===== src/rtl/mic_sample_ram_writer.sv =====
// mic_sample_ram_writer
// Packs pairs of 16-bit mic samples into 32-bit words and writes them to
// RAM port 2 as a two-half ping-pong buffer.  Each half raises a sticky
// ready flag (and irq) when full; software clears it with ack[i].
// Optional build macro: MIC_WRITER_OVERRUN_CNT_EN adds the overrun_count
// port and its saturating dropped-sample counter.
//
// state | meaning
// ------+---------------------------------------------------------------
// IDLE  | capture disabled, pointer and pack register cleared
// FILL  | packing samples and writing words at wptr
// DROP  | target half still owned by software; samples are discarded

module mic_sample_ram_writer #(
    parameter int ADDR_W   = 7,
    parameter int SAMPLE_W = 16
) (
    input  logic                  clk,
    input  logic                  reset,
    input  logic                  enable,
    input  logic [SAMPLE_W-1:0]   snk_data,
    input  logic                  snk_valid,
    output logic                  snk_ready,
    output logic [ADDR_W-1:0]     address2,
    output logic                  chipselect2,
    output logic                  write2,
    output logic [3:0]            byteenable2,
    output logic [2*SAMPLE_W-1:0] writedata2,
    output logic                  clken2,
    output logic [1:0]            half_ready,
    input  logic [1:0]            ack,
    output logic                  irq
`ifdef MIC_WRITER_OVERRUN_CNT_EN
    ,
    output logic [15:0]           overrun_count
`endif
);

    typedef enum logic [1:0] {IDLE, FILL, DROP} state_t;

    state_t                state, state_nxt;
    logic                  phase, phase_nxt;
    logic [SAMPLE_W-1:0]   low_sample, low_nxt;
    logic [ADDR_W-1:0]     wptr, wptr_nxt;
    logic                  drop_half, drop_half_nxt;
    logic                  write_nxt;
    logic [ADDR_W-1:0]     addr_nxt;
    logic [2*SAMPLE_W-1:0] wdata_nxt;
    logic [1:0]            set_hr;
    logic [1:0]            hr_after_ack;
    logic                  accept;
    logic                  resume;
    logic                  next_half;

    assign snk_ready    = enable && (state != IDLE);
    assign accept       = snk_valid && snk_ready;
    assign hr_after_ack = half_ready & ~ack;
    assign resume       = !half_ready[drop_half] && !phase;
    assign next_half    = ~wptr[ADDR_W-1];
    assign chipselect2  = write2;
    assign byteenable2  = 4'hF;
    assign clken2       = 1'b1;
    assign irq          = |half_ready;

    // Next-state, packing and RAM-write decisions
    always_comb begin
        state_nxt     = state;
        phase_nxt     = phase;
        low_nxt       = low_sample;
        wptr_nxt      = wptr;
        drop_half_nxt = drop_half;
        write_nxt     = 1'b0;
        addr_nxt      = address2;
        wdata_nxt     = writedata2;
        set_hr        = 2'b00;
        case (state)
            IDLE: begin
                phase_nxt = 1'b0;
                wptr_nxt  = '0;
                low_nxt   = '0;
                if (enable) begin
                    if (half_ready[0]) begin
                        state_nxt     = DROP;
                        drop_half_nxt = 1'b0;
                    end else begin
                        state_nxt = FILL;
                    end
                end
            end
            FILL: begin
                if (!enable) begin
                    state_nxt = IDLE;
                    phase_nxt = 1'b0;
                end else if (accept) begin
                    if (!phase) begin
                        low_nxt   = snk_data;
                        phase_nxt = 1'b1;
                    end else begin
                        write_nxt = 1'b1;
                        addr_nxt  = wptr;
                        wdata_nxt = {snk_data, low_sample};
                        wptr_nxt  = wptr + ADDR_W'(1);
                        phase_nxt = 1'b0;
                        // Last word of a half: flag it and check the next half is free
                        if (&wptr[ADDR_W-2:0]) begin
                            set_hr[wptr[ADDR_W-1]] = 1'b1;
                            if (hr_after_ack[next_half]) begin
                                state_nxt     = DROP;
                                drop_half_nxt = next_half;
                            end
                        end
                    end
                end
            end
            DROP: begin
                if (!enable) begin
                    state_nxt = IDLE;
                    phase_nxt = 1'b0;
                end else if (resume) begin
                    // Half released on a pair boundary: this sample starts a new word
                    state_nxt = FILL;
                    wptr_nxt  = {drop_half, {(ADDR_W-1){1'b0}}};
                    if (accept) begin
                        low_nxt   = snk_data;
                        phase_nxt = 1'b1;
                    end
                end else if (accept) begin
                    phase_nxt = ~phase;
                end
            end
            default: state_nxt = IDLE;
        endcase
    end

    // State and registered RAM-port outputs
    always_ff @(posedge clk) begin
        if (reset) begin
            state      <= IDLE;
            phase      <= 1'b0;
            low_sample <= '0;
            wptr       <= '0;
            drop_half  <= 1'b0;
            half_ready <= 2'b00;
            write2     <= 1'b0;
            address2   <= '0;
            writedata2 <= '0;
        end else begin
            state      <= state_nxt;
            phase      <= phase_nxt;
            low_sample <= low_nxt;
            wptr       <= wptr_nxt;
            drop_half  <= drop_half_nxt;
            half_ready <= hr_after_ack | set_hr;
            write2     <= write_nxt;
            address2   <= addr_nxt;
            writedata2 <= wdata_nxt;
        end
    end

`ifdef MIC_WRITER_OVERRUN_CNT_EN
    logic drop_sample;
    assign drop_sample = (state == DROP) && accept && !resume;

    // Saturating count of discarded samples; held across enable changes
    always_ff @(posedge clk) begin
        if (reset) begin
            overrun_count <= '0;
        end else if (drop_sample && (overrun_count != 16'hFFFF)) begin
            overrun_count <= overrun_count + 16'd1;
        end
    end
`endif

endmodule


===== config.mk =====
export PLATFORM = asap7
export DESIGN_NAME = mic_sample_ram_writer
export DESIGN_NICKNAME = d
export VERILOG_FILES = /design/src/rtl/mic_sample_ram_writer.sv
export SDC_FILE = /design/constraint.sdc
export NUM_CORES = 1
export LEC_CHECK = 0
export BUFFER_PORTS_ARGS = -buffer_cell BUFx4_ASAP7_75t_R
export CAP_MARGIN = 40
export CORE_MARGIN = 1
export CORE_UTILIZATION = 50
export CORNER = WC
export CTS_BUF_LIST = BUFx8_ASAP7_75t_R
export DETAILED_ROUTE_END_ITERATION = 8
export MAX_ROUTING_LAYER = M5
export PLACE_DENSITY = 0.74
export REMOVE_ABC_BUFFERS = 1
export SYNTH_ARGS = -nofsm -noshare
export SYNTH_HDL_FRONTEND = slang
export SYNTH_SLANG_ARGS = --single-unit
export TNS_END_PERCENT = 20

===== constraint.sdc =====
# times in ps, capacitances in fF
create_clock -name clk -period 538 [get_ports clk]
set_input_delay 161.4 -clock clk [delete_from_list [all_inputs] [get_ports clk]]
set_output_delay 161.4 -clock clk [all_outputs]
set_load 2 [all_outputs]

===== asap7_excerpts/config.mk =====
# Some lines of asap7/config.mk
# A value set with ?= is a default, which the design's own settings replace.
export DONT_USE_CELLS          = *x1p*_ASAP7* *xp*_ASAP7*
export DONT_USE_CELLS          += SDF* ICG*
export PLACE_DENSITY ?= 0.60
export MIN_ROUTING_LAYER       ?= M2
export MIN_CLK_ROUTING_LAYER   ?= M4
export MAX_ROUTING_LAYER       ?= M7

===== asap7_excerpts/tech.lef =====
# Some lines of asap7/lef/asap7_tech_1x_201209.lef
LAYER M2
  TYPE ROUTING ;
  DIRECTION HORIZONTAL ;
  WIDTH 0.018 ;
  PITCH 0.045 0.036 ;
END M2
LAYER M3
  TYPE ROUTING ;
  DIRECTION VERTICAL ;
  PITCH 0.036 ;
  WIDTH 0.018 ;
END M3
LAYER M4
  TYPE ROUTING ;
  DIRECTION HORIZONTAL ;
  PITCH 0.048 ;
  WIDTH 0.024 ;
END M4
LAYER M5
  TYPE ROUTING ;
  DIRECTION VERTICAL ;
  PITCH 0.048 ;
  WIDTH 0.024 ;
END M5
LAYER M6
  TYPE ROUTING ;
  DIRECTION HORIZONTAL ;
  PITCH 0.064 ;
  WIDTH 0.032 ;
END M6
LAYER M7
  TYPE ROUTING ;
  DIRECTION VERTICAL ;
  PITCH 0.064 ;
  WIDTH 0.032 ;
  TYPE ROUTING ;
  DIRECTION VERTICAL ;
END M7
# Some lines of asap7/lef/asap7sc7p5t_28_R_1x_220121a.lef
SITE asap7sc7p5t
  CLASS CORE ;
  SIZE 0.054 BY 0.270 ;
END asap7sc7p5t

===== asap7_excerpts/setRC.tcl =====
# Some lines of asap7/setRC.tcl
# kohm/um and fF/um, for estimates until the routed wires are extracted.
set_layer_rc -layer M2 -resistance 4.62311E-02 -capacitance 1.84542E-01
set_layer_rc -layer M3 -resistance 3.63251E-02 -capacitance 1.53955E-01
set_layer_rc -layer M4 -resistance 2.03083E-02 -capacitance 1.89434E-01
set_layer_rc -layer M5 -resistance 1.93005E-02 -capacitance 1.71593E-01
set_layer_rc -layer M6 -resistance 1.18619E-02 -capacitance 1.76146E-01
set_layer_rc -layer M7 -resistance 1.25311E-02 -capacitance 1.47030E-01
set_wire_rc -signal -resistance 3.23151E-02 -capacitance 1.73323E-01
set_wire_rc -clock -resistance 5.13971E-02 -capacitance 1.44549E-01

===== asap7_excerpts/cells.lib =====
/* An excerpt, not the whole library; the values are those that the flow read. Cells: for some kinds
   of gate, the type with the most instances after synthesis of run 1. It also covers part of the
   worst setup path after synthesis of run 1. Delay tables are given for some arcs of that path.
   Units and nominal conditions, the same in each file, are given once. Everything else is left out.
   */
/* asap7/lib/NLDM/asap7sc7p5t_AO_RVT_SS_nldm_211120.lib.gz */
library (asap7sc7p5t_AO_RVT_SS_nldm_211120) {
  delay_model : table_lookup;
  capacitive_load_unit (1,ff);
  leakage_power_unit : "1pW";
  time_unit : "1ps";
  voltage_unit : "1V";
  nom_temperature : 100;
  nom_voltage : 0.63;
  operating_conditions (PVT_0P63V_100C) {
    process : 1;
    temperature : 100;
    voltage : 0.63;
  }
  lu_table_template (delay_template_7x7_x1) {
    variable_1 : input_net_transition;
    variable_2 : total_output_net_capacitance;
  }
  cell (AOI21x1_ASAP7_75t_R) {
    area : 0.11664;
    pin (Y) {
      direction : output;
      function : "(!A1 * !B) + (!A2 * !B)";
      timing () {
        related_pin : "A2";
        timing_sense : negative_unate;
        timing_type : combinational;
        cell_rise (delay_template_7x7_x1) {
          index_1 ("5, 10, 20, 40, 80, 160, 320");
          index_2 ("0.36, 0.72, 1.44, 2.88, 5.76, 11.52, 23.04");
          values ( \
            "12.5109, 14.838, 19.4455, 28.5967, 46.8341, 83.2848, 156.095", \
            "13.9075, 16.2542, 20.8773, 30.0598, 48.3105, 84.7338, 157.555", \
            "16.424, 18.8221, 23.4439, 32.6812, 50.951, 87.3792, 160.26", \
            "19.9613, 22.8421, 28.1972, 37.7186, 55.9967, 92.5412, 165.263", \
            "24.6821, 28.2825, 34.9589, 46.445, 66.3129, 102.806, 175.137", \
            "30.551, 35.4307, 43.721, 58.2718, 82.5245, 122.307, 196.061", \
            "38.846, 44.9548, 55.9164, 74.4732, 104.993, 154.73, 236.706" \
          );
        }
      }
    }
    pin (A1) {
      direction : input;
      capacitance : 1.02945;
    }
    pin (A2) {
      direction : input;
      capacitance : 0.885352;
    }
    pin (B) {
      direction : input;
      capacitance : 1.06635;
    }
  }
}
/* asap7/lib/NLDM/asap7sc7p5t_INVBUF_RVT_SS_nldm_220122.lib.gz */
library (asap7sc7p5t_INVBUF_RVT_SS_nldm_211120) {
  lu_table_template (delay_template_7x7_x1) {
    variable_1 : input_net_transition;
    variable_2 : total_output_net_capacitance;
  }
  cell (BUFx2_ASAP7_75t_R) {
    area : 0.0729;
    leakage_power () {
      value : 1885.9;
    }
    pin (Y) {
      direction : output;
      function : "A";
    }
    pin (A) {
      direction : input;
      capacitance : 0.5065;
    }
  }
  cell (INVx1_ASAP7_75t_R) {
    area : 0.04374;
    leakage_power () {
      value : 707.158;
    }
    pin (Y) {
      direction : output;
      function : "!A";
    }
    pin (A) {
      direction : input;
      capacitance : 0.578766;
    }
  }
  cell (INVx2_ASAP7_75t_R) {
    area : 0.05832;
    pin (Y) {
      direction : output;
      function : "!A";
      timing () {
        related_pin : "A";
        timing_sense : negative_unate;
        timing_type : combinational;
        cell_fall (delay_template_7x7_x1) {
          index_1 ("5, 10, 20, 40, 80, 160, 320");
          index_2 ("1.44, 2.88, 5.76, 11.52, 23.04, 46.08, 92.16");
          values ( \
            "7.64839, 11.1772, 18.1694, 32.1173, 59.9632, 115.725, 227.122", \
            "9.46342, 13.0007, 20.0403, 33.9318, 61.8148, 117.44, 228.859", \
            "12.669, 16.7959, 23.8112, 37.7325, 65.6073, 121.241, 232.515", \
            "17.0873, 22.8326, 31.5101, 45.5291, 73.4547, 129.268, 240.304", \
            "23.0666, 31.2309, 43.3065, 60.842, 88.9141, 143.928, 254.577", \
            "31.041, 42.288, 59.2652, 84.1483, 119.386, 175.811, 286.956", \
            "41.5641, 57.5085, 81.2322, 115.708, 165.692, 236.708, 349.171" \
          );
        }
      }
    }
    pin (A) {
      direction : input;
      capacitance : 1.10936;
    }
  }
}
/* asap7/lib/NLDM/asap7sc7p5t_OA_RVT_SS_nldm_211120.lib.gz */
library (asap7sc7p5t_OA_RVT_SS_nldm_211120) {
  cell (OA211x2_ASAP7_75t_R) {
    area : 0.11664;
    leakage_power () {
      value : 2244.72;
    }
    pin (Y) {
      direction : output;
      function : "(A1 * B * C) + (A2 * B * C)";
    }
    pin (A1) {
      direction : input;
      capacitance : 0.452518;
    }
    pin (A2) {
      direction : input;
      capacitance : 0.481403;
    }
    pin (B) {
      direction : input;
      capacitance : 0.364942;
    }
    pin (C) {
      direction : input;
      capacitance : 0.375156;
    }
  }
}
/* asap7/lib/NLDM/asap7sc7p5t_SEQ_RVT_SS_nldm_220123.lib */
library (asap7sc7p5t_SEQ_RVT_SS_nldm_220123) {
  cell (DFFHQNx1_ASAP7_75t_R) {
    area : 0.2916;
    leakage_power () {
      value : 3148.24;
    }
    pin (QN) {
      direction : output;
      function : "IQN";
    }
    pin (CLK) {
      direction : input;
      capacitance : 0.446638;
    }
    pin (D) {
      direction : input;
      capacitance : 0.524726;
    }
    ff (IQN,IQNN) {
      clocked_on : "CLK";
      next_state : "!D";
    }
  }
}
/* asap7/lib/NLDM/asap7sc7p5t_SIMPLE_RVT_SS_nldm_211120.lib.gz */
library (asap7sc7p5t_SIMPLE_RVT_SS_nldm_211120) {
  lu_table_template (delay_template_7x7_x1) {
    variable_1 : input_net_transition;
    variable_2 : total_output_net_capacitance;
  }
  cell (NAND2x1_ASAP7_75t_R) {
    area : 0.08748;
    leakage_power () {
      value : 1019.9;
    }
    pin (Y) {
      direction : output;
      function : "(!A) + (!B)";
    }
    pin (A) {
      direction : input;
      capacitance : 0.924899;
    }
    pin (B) {
      direction : input;
      capacitance : 0.924444;
    }
  }
  cell (OR4x1_ASAP7_75t_R) {
    area : 0.10206;
    pin (Y) {
      direction : output;
      function : "(A) + (B) + (C) + (D)";
      timing () {
        related_pin : "C";
        timing_sense : positive_unate;
        timing_type : combinational;
        cell_fall (delay_template_7x7_x1) {
          index_1 ("5, 10, 20, 40, 80, 160, 320");
          index_2 ("0.72, 1.44, 2.88, 5.76, 11.52, 23.04, 46.08");
          values ( \
            "55.8305, 62.1563, 72.2673, 88.9718, 118.536, 174.891, 286.385", \
            "56.8317, 63.1459, 73.2411, 89.9646, 119.531, 175.885, 287.384", \
            "58.7006, 65.0076, 75.1061, 91.827, 121.428, 177.756, 289.253", \
            "62.1578, 68.4598, 78.5703, 95.2756, 124.853, 181.19, 292.716", \
            "68.5641, 74.97, 85.1382, 101.969, 131.607, 187.915, 299.43", \
            "77.4539, 84.1589, 94.863, 112.248, 142.525, 199.155, 310.546", \
            "92.0786, 99.2649, 110.555, 128.498, 159.276, 216.44, 328.729" \
          );
        }
      }
    }
    pin (A) {
      direction : input;
      capacitance : 0.553988;
    }
    pin (B) {
      direction : input;
      capacitance : 0.50988;
    }
    pin (C) {
      direction : input;
      capacitance : 0.505853;
    }
    pin (D) {
      direction : input;
      capacitance : 0.524946;
    }
  }
}

# Cells and area after synthesis of run 1, for the excerpt's cell types
# synth_cell_usage
lib_cell	n	area_um2
DFFHQNx1	69	20.120
BUFx2	63	4.593
INVx1	55	2.406
OA211x2	43	5.016
NAND2x1	32	2.799
AOI21x1	8	0.933
OR4x1	1	0.102
INVx2	1	0.058
other types (21)	136	13.020
all cells	408	49.047

# Slew, load and delay along the worst setup path after synthesis of run 1
# OpenSTA, ideal clock, no wires.
# synth_launch
path_type	input port to flip-flop
input_arrival_ps	161.4
# synth_path_arcs
lib_cell	pins	edges	in_slew_ps	fanout	load_fF	cell_delay_ps
BUFx6f	A -> Y	rise -> rise	0.0	9	5.12	21.5
INVx2	A -> Y	rise -> fall	18.4	4	2.38	14.8
OR5x1	D -> Y	fall -> fall	15.8	1	0.59	70.5
BUFx3	A -> Y	fall -> fall	24.9	9	5.11	39.5
BUFx6f	A -> Y	fall -> fall	24.5	10	5.49	33.4
BUFx6f	A -> Y	fall -> fall	16.7	10	5.48	30.7
OR4x1	C -> Y	fall -> fall	16.6	1	0.88	59.5
AOI21x1	A2 -> Y	fall -> rise	24.9	1	0.52	18.4
# synth_capture
arrival_time_ps	449.8
t_required_ps	508.1
path_slack_ps	58.3

==> flow_summary.yaml, run 1 <==
grt:
  overflow: 0
  grt_pass1_vias: 3040
  grt_max_degree: 31
  grt_pass1_wl_mm: 1.34
  grt_usage: 0.0958
sta:
  hold_violations: 0
  slew_headroom: 0.480
  setup_tns_ps: 0
  min_period_ps: 500
  period_share: 0.929
  rsz0062_at_grt: "no"
  finalSetupViolCount: 0
  slew_violations: 0
  clock_skew_ps: 3.91
  fmax_mhz: 2000
  tightest_slew_ps: 166
drt:
  route.detailed.drc: 0
  vias: 3198
  drt_iter0_markers: 122
  avgRoutedWirePerCell_microns: 1.62
  totalWireLength_microns: 812
  avgViaCountPerCell: 6.38
  dr.pass1.iters: 4
  drtAntennaViolNets: 0
placed_design:
  io_buffers: 66
  placed_cells: 485
  dp_hpwl_microns: 583
  place.gp.congestion: 0.530
clock_tree:
  cts_setup_buffers: 0
  ctsRootBufferMaster: "BUFx8"
  cts_resized: 0
  cts_buffers: 9
  tritoncts: "built"
  insertion_delay_ps: 75
  cts_sinks: 69
  clock_path_buffers: 2
  postCtsHoldBufs: 0
  clkSlewWorstSetupHoldPaths_ps: 22
  htreeDepth: 3
critical_path:
  crit_start: "state[0]"
  path_buf_inv: 1
  cp_slowest_cell: "DFFHQNx1"
  critical_path_arrival_ps: 339
  r2r_start: "state[1]"
  cp-start-kind: "flip-flop"
  critPathTopFamily: "flip-flops"
  path_max_fanout: 15
  max_stage_delay_ps: 146
  path_cells: "NAND2x1 -> AND2x2 -> BUFx4"
  crit_required_ps: 377
  criticalPathCategory: "flip-flop to primary output"
  cp-end-kind: "primary output"
status:
  status: "finished, final reports clean"
final_layout:
  drive_above_1_share: 0.434
  final_util: 0.582
  synthToLayoutAreaGrowth_pct: 13.3
  nNetsFinal: 446
  fin_cells: 501
  antennaDiodeCount: 0
pwr:
  power_frac_comb: 0.201
  p_per_area_nw_per_um2: 5460
  swShare: 0.259
  p_leak_uw: 0.776
  sequentialPowerShare: 0.461
  ir_worst_vdd_mv: 2.29
  switching_power_uw: 78.6
  clockPowerShare: 0.338
  p_int_uw: 224
logic_synthesis:
  synth_top_area_frac: 0.410
  synthTopCellsByArea: "DFFHQNx1 41%, OA211x2 10%, BUFx2 9.4%, NAND2x1 5.7%, INVx1 4.9%"
  synth_seq_cells: 69
  yosysTopAreaCell: "DFFHQNx1"
  yosys.cell_types.count: 29
  avgSynthCellArea_sq_um: 0.120
  postSynthCellCount: 408
  syn-cell-area_sq_um: 49.0
  yosysSeqAreaShare: 0.410
  ys.warnings.count: 1
flow_run:
  drv_cap: 0
die:
  core_sq_um: 95.5
  die_w_microns: 11.9
  die_height_microns: 11.9
  rows: 36
  initial_core_util: 0.513
  ios: 72
  die_area_sq_um: 142
min_path:
  hp-start: "wptr[0]"
  hp-class: "flip-flop to flip-flop"
## power by group through the flow
stage / combinational [uW] / sequential, uW / clock, uW
global placement: 60.6 / 144 / 0
finish: 60.8 / 140 / 103
detailed placement: 61.2 / 144 / 0
floorplan: 38.8 / 143 / 0
CTS: 61.3 / 140 / 103
global route: 64.1 / 140 / 108
## path summary, 6_finish.rpt
kind	to	slack (ps)	cells past startpoint
setup / recovery	snk_ready	38	3
hold / removal	address2[0]	95	1
setup reg to reg	half_ready[0]	88	6
hold reg to reg	address2[0]	95	1
## Yosys cell counts, drive strengths merged
cell type / number
OR4: 2
OA21: 21
AND2: 5
XOR2: 1
OA211: 43
NOR2: 19
AND4: 2
BUF: 73
OR5: 2
AO21: 12
NAND2: 32
INV: 56
AND3: 21
AOI21: 8
AO32: 2
OAI21: 4
OR3: 14
OA31: 1
TIEHI: 1
AND5: 1
DFFHQN: 69
OR2: 18
XNOR2: 1
## through the flow
stage | instance area [sq um] | hold slack [ps] | power (uW) | setup WS, ps
floorplan | 43.5 | 90.4 | 182 | 3.71
global placement | 53.2 | 96.9 | 204 | 49.2
detailed placement | 53.2 | 97.9 | 205 | 40.4
CTS | 55.6 | 96.0 | 305 | 38.1
global route | 55.6 | 100 | 312 | 24.4
finish | 55.6 | 95.4 | 303 | 38.0
## logic make-up (layout without fill, tap and decap cells)
logic type             Yosys count  in the layout  share of synthesized area
flip-flops                      69             69                      0.410
buffers and inverters          129            146                      0.166
other                            1              5                   0.000892
AND/OR/NAND/NOR                116            116                      0.211
AO/OA/AOI/OAI                   91             91                      0.205
XOR/XNOR                         2              2                    0.00654
## metal layers
| layer | wire, microns | track usage | vias up |
|---|---|---|---|
| M7 | 0 | - | - |
| M6 | 0 | - | 0 |
| M5 | 48 | 0.0326 | 0 |
| M4 | 68 | 0.0292 | 51 |
| M3 | 359 | 0.134 | 168 |
| M2 | 336 | 0.167 | 1664 |
| M1 | - | - | 1315 |
## sequential cells by signal (all words and copies together), names as in the netlist
signal / count
address2: 7
drop_half: 1
state: 2
phase: 1
low_sample: 16
writedata2: 32
half_ready: 2
wptr: 7
chipselect2: 1
## layout make-up
class                   instances  area, sq um
multi-input cells             209         20.7
well taps                      72         2.10
repair buffers                 74         7.60
fillers                       534         39.9
flip-flops and latches         69         20.1
inverters                      56         2.48
tie cells                       5        0.219
clock buffers                  11         1.92
clock inverters                 5        0.408
## cell usage in the layout, fill, tap and decap left out, types with 2 or more instances in the layout
cell type	instances
AND2x2	5
NOR2x1	19
OR3x1	14
BUFx6f	3
OAI21x1	4
BUFx8	11
INVx1	54
AO32x1	2
BUFx2	3
DFFHQNx1	69
BUFx4	66
AOI21x1	8
OR2x2	18
OA21x2	21
OA211x2	43
INVx2	3
NAND2x1	32
INVx4	2
AND4x1	2
AO21x1	11
AND3x1	20
TIEHIx1	5
No activity file was read; power rests on OpenSTA's default activity.
==> run 2: changes to the inputs <==
--- a/config.mk
+++ b/config.mk
@@ -5,6 +5,7 @@
 export SDC_FILE = /design/constraint.sdc
 export NUM_CORES = 1
 export LEC_CHECK = 0
+export ABC_AREA = 1
 export BUFFER_PORTS_ARGS = -buffer_cell BUFx4_ASAP7_75t_R
 export CAP_MARGIN = 40
 export CORE_MARGIN = 1
==> flow_summary.yaml, run 2 <==
sta:
  fmax_mhz: 1950
  finalSetupViolCount: 0
  hold_ws_ps: 78.2
  tightest_slew_ps: 200
  setup_ws_ps: 23.9
  min_period_ps: 514
  hold_violations: 0
  slew_headroom: 0.376
  period_share: 0.956
  slew_violations: 0
  rsz0062_at_grt: "no"
  clock_skew_ps: 4.00
  setup_tns_ps: 0
critical_path:
  r2r-end: "low_sample[9]"
  crit_required_ps: 377
  cp-end-kind: "primary output"
  critPathTopFamily: "flip-flops"
  critical_path_arrival_ps: 353
  r2r_start: "state[0]"
  path_buf_inv: 1
  rrSetupSlack_ps: 122
  cp-start-kind: "flip-flop"
  max_stage_delay_ps: 130
  ff2ff_path_depth: 8
  crit_cells: 3
  path_max_fanout: 6
  path_cells: "NAND2x1 -> AND2x2 -> BUFx4"
  cp_slowest_cell: "DFFHQNx2"
  criticalPathCategory: "flip-flop to primary output"
grt:
  m4_usage: 0.0259
  gr-max-usage-layer: "M2"
  grt_usage: 0.101
  use_m3: 0.142
  overflow: 0
  m2_usage: 0.179
  grt_pass1_vias: 3386
  grt_max_degree: 33
  grt_pass1_wl_mm: 1.50
drt:
  drt_iter0_markers: 44
  totalWireLength_microns: 882
  avgViaCountPerCell: 6.07
  route.detailed.drc: 0
  vias: 3318
  drtAntennaViolNets: 0
  avgRoutedWirePerCell_microns: 1.61
  dr.pass1.iters: 4
clock_tree:
  ctsRootBufferMaster: "BUFx8"
  cts_sinks: 69
  clock_path_buffers: 2
  cts_buffers: 9
  insertion_delay_ps: 75
  clkSlewWorstSetupHoldPaths_ps: 21
  htreeDepth: 3
  cts_setup_buffers: 0
  tritoncts: "built"
die:
  initial_core_util: 0.508
  core_sq_um: 100
  ios: 72
  rows: 37
  die_area_sq_um: 146
  die_height_microns: 12.1
  die_w_microns: 12.1
pwr:
  p_leak_uw: 0.899
  ir_worst_vdd_mv: 1.70
  finalPower_uw: 295
  p_per_area_nw_per_um2: 4890
logic_synthesis:
  synthTopCellsByArea: "DFFHQNx1 40%, OA21x2 8.8%, AOI21x1 7.6%, AND2x2 6.2%, OAI21x1 6.0%"
  syn-cell-area_sq_um: 50.9
  ys.warnings.count: 1
  yosysTopAreaCell: "DFFHQNx1"
  synthArstFlopShare: 0
  synth_flop_cell: "DFFHQNx1"
  synth_top_area_frac: 0.395
  avgSynthCellArea_sq_um: 0.125
  synth_seq_cells: 69
  yosysSeqAreaShare: 0.395
  postSynthCellCount: 408
  synth_top_cells_by_count: "69 x DFFHQNx1, 60 x INVx1, 44 x OA21x2"
  synth.most_common_cell: "DFFHQNx1"
  yosys.cell_types.count: 31
final_layout:
  largest_register_ffs: 32
  nNetsFinal: 490
  fin_cells: 547
  antennaDiodeCount: 0
  fillers: 568
  synthToLayoutAreaGrowth_pct: 18.4
  drive_above_1_share: 0.395
  top_regs: "writedata2: 32 flops, low_sample: 16 flops"
  largest-register: "writedata2"
  final_cell_mix: "68 x DFFHQNx1, 66 x BUFx4, 62 x INVx1"
  final_common_cell: "DFFHQNx1"
placed_design:
  placed_cells: 531
  io_buffers: 66
  post-place-ws_ps: 53.3
  dp_hpwl_microns: 650
  place.gp.congestion: 0.554
min_path:
  hp-start: "writedata2[15]"
  worstHoldPathCells: 1
  hp-class: "flip-flop to flip-flop"
  hold_end: "writedata2[15]"
flow_run:
  drv_cap: 0
status:
  status: "finished, final reports clean"
run 2: cells by family (layout without fill, tap and decap cells):
logic type	Yosys count	in the layout	share of synthesized area
xor+xnor	3	3	0.00945
flops	69	69	0.395
simple gates	113	113	0.209
other cells	1	5	0.000859
buf+inv	94	155	0.114
compound gates	128	128	0.271
run 2: timing repair:
item / CTS / global route
setup endpoints to repair: 0 / 1
hold buffers: 0 / 0
resized for setup: 0 / 1
run 2: worst max-delay path by stage:
stage                         from             end  slack, ps
after global routing      state[1]       snk_ready         13
final                     state[1]       snk_ready         24
after detailed placement    enable   writedata2[7]         53
after floorplan           state[1]     address2[6]        -67
after CTS                 state[1]       snk_ready          7
after global placement      enable  writedata2[10]         54
run 2: power breakdown:
| group | total (uW) | internal (uW) | switching (uW) |
|---|---|---|---|
| logic | 61.2 | 27.0 | 33.5 |
| registers | 136 | 131 | 4.96 |
| clock network | 97.0 | 55.4 | 41.5 |
run 2: metal layers:
metal  routed length [microns]  vias up
M3                         401      163
M7                           0        -
M5                          35        0
M4                          62       48
M1                           -     1391
M2                         383     1716
M6                           0        0
run 2: area by class of cell:
type                    count  area (sq um)  share of cell area
multi-input cells         244          25.0               0.414
flip-flops and latches     69          20.1               0.334
repair buffers             74          7.57               0.126
inverters                  65          3.09              0.0513
well taps                  74          2.16              0.0358
clock buffers              11          1.92              0.0319
clock inverters             5         0.233             0.00387
tie cells                   5         0.219             0.00363
run 2: stage by stage:
step,utilization,instance area [sq um]
2_1_floorplan,-,48.4
3_3_place_gp,0.579,58.1
3_5_place_dp,0.579,58.1
4_1_cts,0.601,60.3
5_1_grt,0.601,60.3
6_report,0.601,60.3
==> run 3: changes to the inputs <==
--- a/config.mk
+++ b/config.mk
@@ -9,12 +9,12 @@
 export BUFFER_PORTS_ARGS = -buffer_cell BUFx4_ASAP7_75t_R
 export CAP_MARGIN = 40
 export CORE_MARGIN = 1
-export CORE_UTILIZATION = 50
+export CORE_UTILIZATION = 55
 export CORNER = WC
 export CTS_BUF_LIST = BUFx8_ASAP7_75t_R
 export DETAILED_ROUTE_END_ITERATION = 8
 export MAX_ROUTING_LAYER = M5
-export PLACE_DENSITY = 0.74
+export PLACE_DENSITY = 0.8
 export REMOVE_ABC_BUFFERS = 1
 export SYNTH_ARGS = -nofsm -noshare
 export SYNTH_HDL_FRONTEND = slang
==> flow_summary.yaml, run 3 (synthesis results as in run 2) <==
status:
  status: "finished, final reports clean"
final_layout:
  final_common_cell: "DFFHQNx1"
  nNetsFinal: 491
  final_util: 0.669
  fin_cells: 544
  top_regs: "writedata2: 32 flops, low_sample: 16 flops"
  largest-register: "writedata2"
  stdcell_area_sq_um: 60.4
  antennaDiodeCount: 0
  synthToLayoutAreaGrowth_pct: 18.6
  final_cell_mix: "68 x DFFHQNx1, 66 x BUFx4, 59 x INVx1"
  largest_register_ffs: 32
  fillers: 499
  drive_above_1_share: 0.403
sta:
  rsz0062_at_grt: "no"
  period_share: 0.956
  tightest_slew_ps: 202
  slew_violations: 0
  fmax_mhz: 1940
  slew_headroom: 0.368
  clock_skew_ps: 3.97
  min_period_ps: 514
  hold_violations: 0
  finalSetupViolCount: 0
min_path:
  worstHoldPathCells: 1
  hp-start: "writedata2[9]"
  hp-class: "flip-flop to flip-flop"
  hold_end: "writedata2[9]"
drt:
  drtAntennaViolNets: 0
  vias: 3365
  dr.pass1.iters: 3
  totalWireLength_microns: 901
  drt_iter0_markers: 99
  route.detailed.drc: 0
  avgRoutedWirePerCell_microns: 1.66
  avgViaCountPerCell: 6.19
critical_path:
  r2r_start: "state[0]"
  cp_slowest_cell: "DFFHQNx2"
  rrSetupSlack_ps: 105
  critical_path_arrival_ps: 353
  cp-start-kind: "flip-flop"
  crit_required_ps: 377
  r2r-end: "writedata2[26]"
  path_cells: "NAND2x1 -> AND2x2 -> BUFx4"
  criticalPathCategory: "flip-flop to primary output"
  ff2ff_path_depth: 6
  max_stage_delay_ps: 130
  path_max_fanout: 5
  cp-end-kind: "primary output"
die:
  die_w_microns: 11.6
  core_sq_um: 90.3
  initial_core_util: 0.564
  ios: 72
  die_area_sq_um: 135
  die_height_microns: 11.6
  rows: 35
pwr:
  power_frac_comb: 0.209
  p_int_uw: 212
  switching_power_uw: 84.8
  finalPower_uw: 297
  sequentialPowerShare: 0.459
  swShare: 0.285
  p_leak_uw: 0.905
  ir_worst_vdd_mv: 1.63
  clockPowerShare: 0.333
  p_per_area_nw_per_um2: 4920
grt:
  overflow: 0
  grt_pass1_vias: 3390
  grt_usage: 0.110
  grt_pass1_wl_mm: 1.50
  grt_max_degree: 33
clock_tree:
  cts_buffers: 9
  tritoncts: "built"
  cts_setup_buffers: 0
  cts_resized: 0
  insertion_delay_ps: 74
  htreeDepth: 3
  clock_path_buffers: 2
  postCtsHoldBufs: 0
  clkSlewWorstSetupHoldPaths_ps: 23
  ctsRootBufferMaster: "BUFx8"
  cts_sinks: 69
placed_design:
  dp_hpwl_microns: 646
  placed_cells: 528
  io_buffers: 66
  place_area_sq_um: 58.2
  place.gp.congestion: 0.571
flow_run:
  drv_cap: 0
==> run 3: stage by stage <==
stage / hold WS, ps / TNS (ps) / setup slack (ps)
finish: 77.5 / 0 / 23.5
global route: 79.6 / 0 / 12.9
CTS: 78.5 / 0 / 9.56
detailed placement: 78.3 / 0 / 47.8
global placement: 77.9 / 0 / 53.4
floorplan: 75.5 / -1380 / -67.5
==> run 3: how the worst max path moves through the flow <==
stage              from        endpoint
3_5_place_dp     enable  writedata2[21]
4_1_cts        state[1]       snk_ready
6_report       state[1]       snk_ready
5_1_grt        state[1]       snk_ready
3_3_place_gp     enable  writedata2[27]
2_1_floorplan  state[1]     address2[6]
==> run 3: power by group through the flow <==
stage	clock (uW)	combinational (uW)	sequential, uW
after global placement	0	61.4	140
after global routing	104	65.2	137
after CTS	99.4	62.4	136
after detailed placement	0	62.1	140
after floorplan	0	50.2	140
final	98.9	62.0	136
==> run 3: layout make-up <==
class,count,area [sq um],area share
inverter,65,3.09,0.0512
timing repair buffer,75,7.73,0.128
sequential,69,20.1,0.333
multi-input combinational,244,25.0,0.413
tap,70,2.04,0.0338
tie,5,0.219,0.00362
clock buffer,10,1.75,0.0290
clock inverter,6,0.467,0.00773
==> run 3: routing by layer <==
layer	global-route usage	up-vias	wire (microns)
M7	-	-	0
M6	-	0	0
M5	0.0288	0	38
M4	0.0302	40	58
M3	0.168	132	428
M2	0.184	1800	375
M1	-	1393	-
==> run 3: critical path, delay by kind of cell, from the launching register on <==
kind	cells	cell delay [ps]
DFF	1	130
buffers and inverters	1	36
and+or+nand+nor	2	112
